==> src/rtl/accum_dump.sv <==
// accum_dump: integrate-and-dump accumulator; sums CNT samples into one widened,
// registered frame sum presented on a valid/ready output.
module accum_dump #(
   parameter int DIN = 16,
   parameter int CNT = 4,
   parameter bit SIGNED = 1'b1,
   localparam int DOUT = DIN + $clog2(CNT)
) (
   input  logic            clk,
   input  logic            rst,
   output logic            din_ready,
   input  logic            din_valid,
   input  logic [DIN-1:0]  din_data,
   input  logic            dout_ready,
   output logic            dout_valid,
   output logic [DOUT-1:0] dout_data
);
   localparam int CW = $clog2(CNT) + 1;
   logic [DOUT-1:0] acc_q, acc_d, out_q, out_d, ext, sum;
   logic [CW-1:0] cnt_q, cnt_d;
   logic vld_q, vld_d, last, in_xfer, out_xfer;
   assign ext = SIGNED ? DOUT'(signed'(din_data)) : DOUT'(din_data);
   assign sum = acc_q + ext;
   assign last = cnt_q == CW'(CNT - 1);
   // only the frame-closing sample can stall, and only behind an undrained output
   assign din_ready = !last || !vld_q || dout_ready;
   assign in_xfer = din_valid && din_ready;
   assign out_xfer = vld_q && dout_ready;
   assign dout_valid = vld_q;
   assign dout_data = out_q;
   always_comb begin
      acc_d = in_xfer ? (last ? '0 : sum) : acc_q;
      cnt_d = in_xfer ? (last ? '0 : cnt_q + CW'(1)) : cnt_q;
      out_d = (in_xfer && last) ? sum : out_q;
      vld_d = (in_xfer && last) ? 1'b1 : (out_xfer ? 1'b0 : vld_q);
   end
   always_ff @(posedge clk or negedge rst) begin
      if (!rst) begin
         acc_q <= '0;
         cnt_q <= '0;
         out_q <= '0;
         vld_q <= 1'b0;
      end else begin
         acc_q <= acc_d;
         cnt_q <= cnt_d;
         out_q <= out_d;
         vld_q <= vld_d;
      end
   end
endmodule

==> config.mk <==
export PLATFORM = asap7
export DESIGN_NAME = accum_dump
export DESIGN_NICKNAME = d
export VERILOG_FILES = /design/src/rtl/accum_dump.sv
export SDC_FILE = /design/constraint.sdc
export NUM_CORES = 1
export LEC_CHECK = 0
export BUFFER_PORTS_ARGS = -buffer_cell BUFx2_ASAP7_75t_R
export CORE_ASPECT_RATIO = 1.75
export CORE_MARGIN = 1
export CORE_UTILIZATION = 64
export CORNER = BC
export DETAILED_ROUTE_END_ITERATION = 8
export PLACE_DENSITY = 0.88
export SYNTH_ARGS = -nofsm -noshare
export SYNTH_HDL_FRONTEND = slang
export SYNTH_SLANG_ARGS = --single-unit
==> constraint.sdc <==
# times in ps, capacitances in fF
create_clock -name clk -period 420 [get_ports clk]
set_clock_uncertainty 15 [all_clocks]
set_input_delay 21 -clock clk [delete_from_list [all_inputs] [get_ports clk]]
set_output_delay 21 -clock clk [all_outputs]
set_load 0.5 [all_outputs]
==> results of run 1 <==
[path summary, 6_finish.rpt]
| check | end | cells after the start |
|---|---|---|
| worst max-delay path | acc_q[12] | 10 |
| worst min-delay path | acc_q[0] | 4 |
| worst min register to register | acc_q[1] | 1 |
| worst max register to register | acc_q[12] | 10 |
| min in group asynchronous | acc_q[12] | 4 |
| max in group asynchronous | acc_q[3] | 5 |
[flip-flops by register name (all words and copies together), names as in the netlist]
register    count
cnt_q           3
dout_data      18
acc_q          18
dout_valid      1
[metal layers]
metal	up-vias	GRT usage (%)	wire, um
M7	-	0	0
M6	0	0	0
M5	0	3.762	33
M4	32	2.358	71
M3	185	26.34	555
M2	1907	20.05	270
M1	1295	-	-
[power groups by stage]
stage | Clock, W | Combinational (W) | Sequential, W
6_report | 0.000115 | 0.000702 | 0.000286
2_1_floorplan | 0 | 0.000601 | 0.000283
3_3_place_gp | 0 | 0.000685 | 0.000288
5_1_grt | 0.000119 | 0.000728 | 0.000290
4_1_cts | 0.000115 | 0.000699 | 0.000286
3_5_place_dp | 0 | 0.000692 | 0.000290
[through the flow]
step | power (W) | hold slack (ps) | worst slack (ps) | area [um2] | util, %
floorplan | 0.0008838 | -10.90 | 161.7 | 47.18 | -
global placement | 0.0009733 | 17.17 | 154.4 | 51.53 | 73.67
detailed placement | 0.0009825 | 17.43 | 148.2 | 51.53 | 73.67
CTS | 0.001100 | 0.5798 | 145.8 | 53.48 | 76.46
global route | 0.001137 | 0.2108 | 136.5 | 53.48 | 76.46
finish | 0.001103 | 1.120 | 143.0 | 53.48 | 76.46
[cell type report]
class | count | share of cell area (%)
Inverter | 44 | 3.626
Sequential cell | 40 | 28.35
Multi-Input combinational cell | 243 | 51.31
Clock buffer | 7 | 1.827
Timing Repair Buffer | 51 | 6.952
Tie cell | 40 | 3.272
Tap cell | 82 | 4.471
Clock inverter | 1 | 0.1908
[logic make-up after synthesis]
kind of cell	count (synthesis)
DFF	40
other	1
and+or+nand+nor	112
xor gates and xnor gates	33
AOI/OAI and AO/OA	95
buffers and inverters	55
adders and majority gates	3
[Yosys cell counts (all sizes together)]
cell type,number
NAND2,10
AND4,5
OA211,13
OR2,11
AOI22,1
AO22,8
AO211,3
XOR2,7
BUF,11
OR4,2
NOR3,3
AO21,23
AND3,18
AOI21,9
TIEHI,1
OAI21,9
AO222,1
NOR2,10
OAI22,4
OR5,1
MAJ,2
INV,44
FA,1
DFFASRHQN,40
OA21,8
AND2,41
AO31,3
OR3,11
XNOR2,26
AO221,4
AO32,9
[worst max-delay path: stages, from the launching register on]
cell and delay, ps:
DFFASRHQNx1 51, INVx1 16, AND2x2 18, FAx1 17, INVx1 12, MAJx2 20, AO211x2 24, AO31x2 21
AO31x2 24, XNOR2x2 30, OAI22x1 11
[timing repair]
item                                   4_1_cts  5_1_grt
resized for setup                            0        0
hold buffers                                12        0
endpoints found under the hold margin       48        0
setup buffers                                0        0
==> flow_summary.json, run 1 <==
{
  "track_usage_pct": 10.98,
  "cp.arrival_ps": 291,
  "grt_pass1_wl_mm": 1.545,
  "grt_start_max_net_pins": 23,
  "fp.dieH_um": 13.15,
  "synth-xor-area-share_pct": 11.67,
  "seqCellArea_um2": 15.16,
  "dp.cells": 488,
  "post-route-period-util_pct": 65.96,
  "sequentialPowerShare_pct": 25.9,
  "p_comb_share_pct": 63.7,
  "internal-power_w": 0.0006699,
  "yosys_warnings": 1,
  "cts_buffer_depth": 2,
  "switching_share_pct": 39.24,
  "die_w_um": 8.372,
  "power_switching_w": 0.0004327,
  "core_area_um2": 69.94,
  "instances_no_fill": 508,
  "ant_nets": 0,
  "die_area_um2": 110.1,
  "synth_compound_area_share_pct": 25.14,
  "drt-wirelength-per-cell_um": 1.833,
  "nNetsFinal": 446,
  "cts_max_level": 2,
  "p_per_area_nw_per_um2": 20620,
  "synth-seq-area-share_pct": 33.34,
  "first_global_vias": 3343,
  "clockPowerShare_pct": 10.4,
  "setup-violations-final": 0,
  "ys_ff_latch": 40,
  "drive_gt1_share_pct": 40.85,
  "initial_core_util_pct": 65.02,
  "areaGrowthSynthToFinish_pct": 17.60,
  "wl_um": 931,
  "worst_ep_required_time_ps": 434,
  "synthTopCellsByArea": "DFFASRHQNx1 33%, XNOR2x2 8.8%, AND2x2 7.7%",
  "synthSimpleGateAreaFrac_pct": 22.51,
  "drv_cap": 0,
  "p_leak_nw": 29.33,
  "gp_congestion": 0.5457,
  "clk_transition_reported_paths_ps": 20,
  "syn_inst": 339,
  "syn_avg_cell_area_um2": 0.1341,
  "most-common-layout-cells": "51 x BUFx2, 43 x INVx1, 40 x AND2x2, 40 x DFFASRHQNx1, 40 x TIEHIx1",
  "route.vias.total": 3419,
  "worstMarginPinSlew_ps": 133.0,
  "fin_setup_tns_ps": 0,
  "dp.final_hpwl_um": 710.2,
  "outcome": "finished clean",
  "nFillCells": 375,
  "num_antenna_cells": 0,
  "numPortBuffers": 39,
  "overflow": 0,
  "hold_viol": 0,
  "ir_worst_vdd_mv": 5.160,
  "first_pass_iters": 2,
  "r2r-start": "acc_q[0]",
  "cts_made_buffers": 5,
  "drt_iter0_drc": 22,
  "cts.sinks": 40,
  "timing.fmax_ghz": 3.610,
  "multi_input_area_um2": 27.44,
  "finalMaxSlewViolations": 0,
  "synth_comb_area_leader": "compound AO/OA/AOI/OAI gates",
  "finalCriticalPeriod_ps": 277.0,
  "critPathKind": "flop to flop",
  "viasPerCell": 6.730,
  "end_kind": "flop",
  "synth_area_um2": 45.48,
  "worstSetupStartpointType": "flop",
  "worstHoldStart": "din_data[0]",
  "cts_root_buffer": "BUFx4",
  "row_count": 41,
  "synth_top_area_share_pct": 33.34,
  "pin_count": 40,
  "rrSetupSlack_ps": 143,
  "synth_fa_ha_area_share_pct": 1.026,
  "ys_types": 37,
  "startpoint": "acc_q[0]",
  "hp-class": "input pin to flop",
  "rsz0062_at_grt": "false",
  "mostFrequentLayoutCell": "BUFx2",
  "crit_path_max_fanout": 5,
  "cts_tree": "built",
  "clk_latency_ps": 43,
  "max_slew_margin_pct": 58.43,
  "drc": 0,
  "yosysTopAreaCell": "DFFASRHQNx1"
}
(Power assumes the default switching activity.)
==> run 2: changes to the inputs <==
--- a/config.mk
+++ b/config.mk
@@ -8,10 +8,10 @@
 export BUFFER_PORTS_ARGS = -buffer_cell BUFx2_ASAP7_75t_R
 export CORE_ASPECT_RATIO = 1.75
 export CORE_MARGIN = 1
-export CORE_UTILIZATION = 64
+export CORE_UTILIZATION = 59
 export CORNER = BC
 export DETAILED_ROUTE_END_ITERATION = 8
-export PLACE_DENSITY = 0.88
+export PLACE_DENSITY = 0.82
 export SYNTH_ARGS = -nofsm -noshare
 export SYNTH_HDL_FRONTEND = slang
 export SYNTH_SLANG_ARGS = --single-unit
==> constraint.sdc (replaced) <==
# times in ps, capacitances in fF
create_clock -name clk -period 260 [get_ports clk]
set_clock_uncertainty 15 [all_clocks]
set_input_delay 13 -clock clk [delete_from_list [all_inputs] [get_ports clk]]
set_output_delay 13 -clock clk [all_outputs]
set_load 0.5 [all_outputs]
==> run 2 against run 1 <==
Against the previous run: the flow now finishes with violations (setup timing); routed wire length up 4.6%; power rose by 61%; sequential share of layout area shrank 0.54 points; non-clock buffer count increased by 15; via count rose by 3.4%; final cell count up 3.1%.
==> flow_summary.json, run 2 (synthesis gave the netlist of run 1 again) <==
{
  "outcome": "finished with violations",
  "violations": "setup timing",
  "most-common-layout-cells": "57 x BUFx2, 43 x INVx1, 40 x AND2x2, 40 x DFFASRHQNx1, 40 x TIEHIx1",
  "switching_share_pct": 39.28,
  "drv_cap": 0,
  "mostFrequentLayoutCell": "BUFx2",
  "drt_iter0_drc": 78,
  "pin_count": 40,
  "worst_ep_required_time_ps": 275,
  "timing.fmax_ghz": 3.834,
  "viasPerCell": 6.744,
  "numPortBuffers": 39,
  "wl_um": 974,
  "finalCriticalPeriod_ps": 260.8,
  "row_count": 42,
  "gp_congestion": 0.5408,
  "p_per_area_nw_per_um2": 32640,
  "internal-power_w": 0.001080,
  "ant_nets": 0,
  "cts_root_buffer": "BUFx4",
  "p_leak_nw": 30.15,
  "first_global_vias": 3381,
  "nNetsFinal": 461,
  "cp.arrival_ps": 276,
  "grt_start_max_net_pins": 41,
  "fin_ws_ps": -0.8048,
  "cts_buffer_depth": 2,
  "wl_m4_um": 81,
  "end_kind": "flop",
  "fp.dieH_um": 13.61,
  "cts_max_level": 2,
  "route.vias.total": 3534,
  "post_cts_resized": 0,
  "sequentialPowerShare_pct": 25.9,
  "die_area_um2": 117.6,
  "cts_tree": "built",
  "hold_viol": 0,
  "ir_worst_vdd_mv": 7.722,
  "clockPowerShare_pct": 8.6,
  "cts_made_buffers": 5,
  "power_switching_w": 0.0006990,
  "die_w_um": 8.636,
  "hold_slack_ps": 1.651,
  "initial_core_util_pct": 60.87,
  "post-route-period-util_pct": 100.3,
  "drt-wirelength-per-cell_um": 1.859,
  "drc": 0,
  "rsz0062_at_grt": "true",
  "nFillCells": 409,
  "finalMaxSlewViolations": 0,
  "clk_transition_reported_paths_ps": 18,
  "drive_gt1_share_pct": 42.73,
  "fin_setup_tns_ps": -1.482,
  "m3_wirelength_um": 557,
  "cts.sinks": 40,
  "max_slew_margin_pct": 55.45,
  "overflow": 0,
  "areaGrowthSynthToFinish_pct": 19.88,
  "seqCellArea_um2": 15.16,
  "first_pass_iters": 2,
  "clk_latency_ps": 43,
  "multi_input_area_um2": 27.44,
  "wl_m2_um": 288,
  "setup-violations-final": 3,
  "track_usage_pct": 10.50,
  "num_antenna_cells": 0,
  "hp-class": "input pin to flop",
  "worstSetupStartpointType": "flop",
  "p_total_w": 0.001779,
  "p_comb_share_pct": 65.5,
  "critPathKind": "flop to flop",
  "dp.final_hpwl_um": 737.9,
  "core_area_um2": 74.71,
  "crit_path_max_fanout": 4,
  "grt_pass1_wl_mm": 1.571,
  "worstMarginPinSlew_ps": 142.6
}
run 2: cell type report:
class,instances,area share [%]
multi-input cells,243,50.33
flip-flops and latches,40,27.81
repair buffers,66,9.093
well taps,84,4.493
inverters,44,3.557
tie cells,40,3.209
clock buffers,7,1.498
run 2: repair_timing:
item | in CTS | in global routing
endpoints found under the hold margin | 53 | 0
endpoints found under the setup margin | 2 | 6
pin swaps | 1 | 0
hold buffers | 17 | 0
setup buffers | 0 | 1
run 2: worst max-delay path, stage by stage (launching register included):
cell and delay (ps):
DFFASRHQNx1 44, INVx1 12, AND2x2 19, FAx1 19, INVx1 11, MAJx2 23, AO211x2 21, AO31x2 18
AO31x2 20, BUFx3 17, OAI21x1 8, OA211x2 20
run 2: path summary, 6_finish.rpt:
| check | slack [ps] | from | end | cells past startpoint |
|---|---|---|---|---|
| setup reg to reg | -0.8 | acc_q[0] | dout_data[16] | 11 |
| hold / removal | 2 | din_data[12] | acc_q[12] | 4 |
| hold reg to reg | 29 | acc_q[1] | acc_q[1] | 1 |
| setup / recovery | -0.8 | acc_q[0] | dout_data[16] | 11 |
| min in group asynchronous | 2 | rst | dout_data[9] | 3 |
| max in group asynchronous | 196 | rst | cnt_q[0] | 3 |
run 2: stage by stage:
stage / utilization, % / setup slack, ps / cells / area, um2
after floorplan: - / 1.676 / 378 / 47.18
after global placement: 70.10 / 4.096 / 499 / 52.37
after detailed placement: 70.10 / 1.505 / 499 / 52.37
after CTS: 72.85 / 0.3560 / 523 / 54.43
after global routing: 72.97 / -7.038 / 524 / 54.51
final: 72.97 / -0.8048 / 524 / 54.51
run 2: per-layer routing:
layer | up-vias | track usage, % | part of all wire [%]
M1 | 1325 | - | -
M2 | 1933 | 19.06 | 30
M3 | 232 | 25.27 | 57
M4 | 44 | 1.999 | 8.3
M5 | 0 | 4.267 | 4.7
M6 | 0 | 0 | 0
M7 | - | 0 | 0
run 2: power by group through the flow:
stage	registers, W	clock network, W	logic, W
global placement	0.000465	0	0.00113
CTS	0.000461	0.000153	0.00116
detailed placement	0.000467	0	0.00115
floorplan	0.000457	0	0.000970
global route	0.000468	0.000161	0.00121
finish	0.000461	0.000153	0.00117
==> run 3: changes to the inputs <==
==> constraint.sdc (replaced) <==
# times in ps, capacitances in fF
create_clock -name clk -period 260 [get_ports clk]
set_clock_uncertainty 15 [all_clocks]
set_input_delay 26 -clock clk [delete_from_list [all_inputs] [get_ports clk]]
set_output_delay 26 -clock clk [all_outputs]
set_load 0.5 [all_outputs]
==> run 3 against run 2 <==
Against the previous run: the flow now finishes without violations; first-iteration DRC count shrank 13%; sequential cell count unchanged; hold slack hardly changed; power about the same; non-clock buffer count fell by 8; die area stayed put; final cell count shrank 1.3%; via count fell by 0.42%.
==> flow_summary.json, run 3 (synthesis gave the netlist of run 1 again) <==
{
  "first_pass_iters": 3,
  "mostFrequentLayoutCell": "BUFx2",
  "instances_no_fill": 517,
  "clk_latency_ps": 43,
  "ant_nets": 0,
  "sequentialPowerShare_pct": 25.9,
  "timing.fmax_ghz": 3.858,
  "fin_ws_ps": 0.7709,
  "post-route-period-util_pct": 99.70,
  "dp.final_hpwl_um": 725.7,
  "ir_worst_vdd_mv": 7.926,
  "p_leak_nw": 29.82,
  "p_comb_share_pct": 65.3,
  "grt_start_max_net_pins": 41,
  "hold_slack_ps": 1.620,
  "rrSetupSlack_ps": 0.8,
  "worstSetupStartpointType": "flop",
  "viasPerCell": 6.807,
  "drive_gt1_share_pct": 41.80,
  "post-place-ws_ps": 0.4809,
  "initial_core_util_pct": 60.87,
  "drt-wirelength-per-cell_um": 1.822,
  "cts.sinks": 40,
  "core_area_um2": 74.71,
  "critPathKind": "flop to flop",
  "internal-power_w": 0.001081,
  "cts_root_buffer": "BUFx4",
  "wl_m2_um": 296,
  "p_per_area_nw_per_um2": 32960,
  "hp-class": "input pin to async pin",
  "track_usage_pct": 10.05,
  "rsz0062_at_grt": "true",
  "cts_tree": "built",
  "cts_buffer_depth": 2,
  "finalCriticalPeriod_ps": 259.2,
  "crit_path_max_fanout": 4,
  "dp.cells": 499,
  "clockPowerShare_pct": 8.8,
  "worstMarginPinSlew_ps": 144.4,
  "wl_um": 942,
  "setup-violations-final": 0,
  "most-common-layout-cells": "48 x BUFx2, 43 x INVx1, 40 x AND2x2, 40 x DFFASRHQNx1, 40 x TIEHIx1",
  "num_antenna_cells": 0,
  "die_area_um2": 117.6,
  "drc": 0,
  "clk_transition_reported_paths_ps": 18,
  "grt_pass1_wl_mm": 1.509,
  "end_kind": "flop",
  "cts_max_level": 2,
  "fp.dieH_um": 13.61,
  "overflow": 0,
  "outcome": "finished clean",
  "hold_viol": 0,
  "drv_cap": 0,
  "pin_count": 40,
  "cp.arrival_ps": 274,
  "numPortBuffers": 39,
  "nNetsFinal": 453,
  "die_w_um": 8.636,
  "max_slew_margin_pct": 54.88,
  "wl_m4_um": 83,
  "areaGrowthSynthToFinish_pct": 18.79,
  "first_global_vias": 3314,
  "m3_wirelength_um": 529,
  "drt_iter0_drc": 68,
  "route.vias.total": 3519,
  "gp_congestion": 0.5430,
  "worst_ep_required_time_ps": 275,
  "cts_made_buffers": 5,
  "power_switching_w": 0.0006994,
  "switching_share_pct": 39.29,
  "finalMaxSlewViolations": 0,
  "row_count": 42
}
## run 3: final timing paths
path	startpoint	to	cells past startpoint
worst max-delay path	acc_q[0]	dout_data[16]	11
worst min-delay path	rst	dout_data[9]	2
worst max register to register	acc_q[0]	dout_data[16]	11
worst min register to register	cnt_q[2]	cnt_q[2]	1
max in group asynchronous	rst	dout_data[1]	2
min in group clk	din_data[6]	acc_q[6]	4
## run 3: power by group through the flow
stage                     sequential [W]  combinational, W  clock [W]
after floorplan                 0.000457          0.000970          0
after global placement          0.000465           0.00113          0
after detailed placement        0.000466           0.00114          0
after CTS                       0.000460           0.00115   0.000159
after global routing            0.000467           0.00120   0.000165
final                           0.000460           0.00116   0.000157
## run 3: repair_timing
item | in CTS | in global routing
hold buffers | 8 | 0
endpoints found under the hold margin | 48 | 0
setup endpoints to repair | 3 | 5
setup buffers | 1 | 1
resized for setup | 0 | 0
pin swaps | 0 | 1
## run 3: critical path, stage by stage, from the launching register on
cell and delay (ps):
DFFASRHQNx1 45, INVx1 10, AND2x2 17, FAx1 20
INVx1 11, MAJx2 23, AO211x2 21, AO31x2 18
AO31x2 20, BUFx3 16, OAI21x1 8, OA211x2 20
## run 3: final cells by class
class                           count  area (um2)
Clock inverter                      1     0.07290
Clock buffer                        7      0.8165
Fill cell                         419       20.69
Timing Repair Buffer               58       4.389
Inverter                           44       1.939
Multi-Input combinational cell    243       27.44
Tie cell                           40       1.750
Sequential cell                    40       15.16
Tap cell                           84       2.449
## run 3: metal layers
layer	vias up	GRT usage, %	share of wire (%)
M7	-	0	0
M6	0	0	0
M5	0	3.465	3.6
M4	37	2.205	8.8
M3	224	24.14	56
M2	1948	18.54	31
M1	1310	-	-
## run 3: stage by stage
| stage | TNS, ps | area [um2] | util (%) | power, W |
|---|---|---|---|---|
| after global placement | 0 | 52.37 | 70.10 | 0.001597 |
| after detailed placement | 0 | 52.37 | 70.10 | 0.001609 |
| after CTS | 0 | 53.93 | 72.19 | 0.001773 |
| final | 0 | 54.02 | 72.31 | 0.001780 |
| after floorplan | 0 | 47.18 | - | 0.001428 |
| after global routing | -16.92 | 54.02 | 72.31 | 0.001837 |
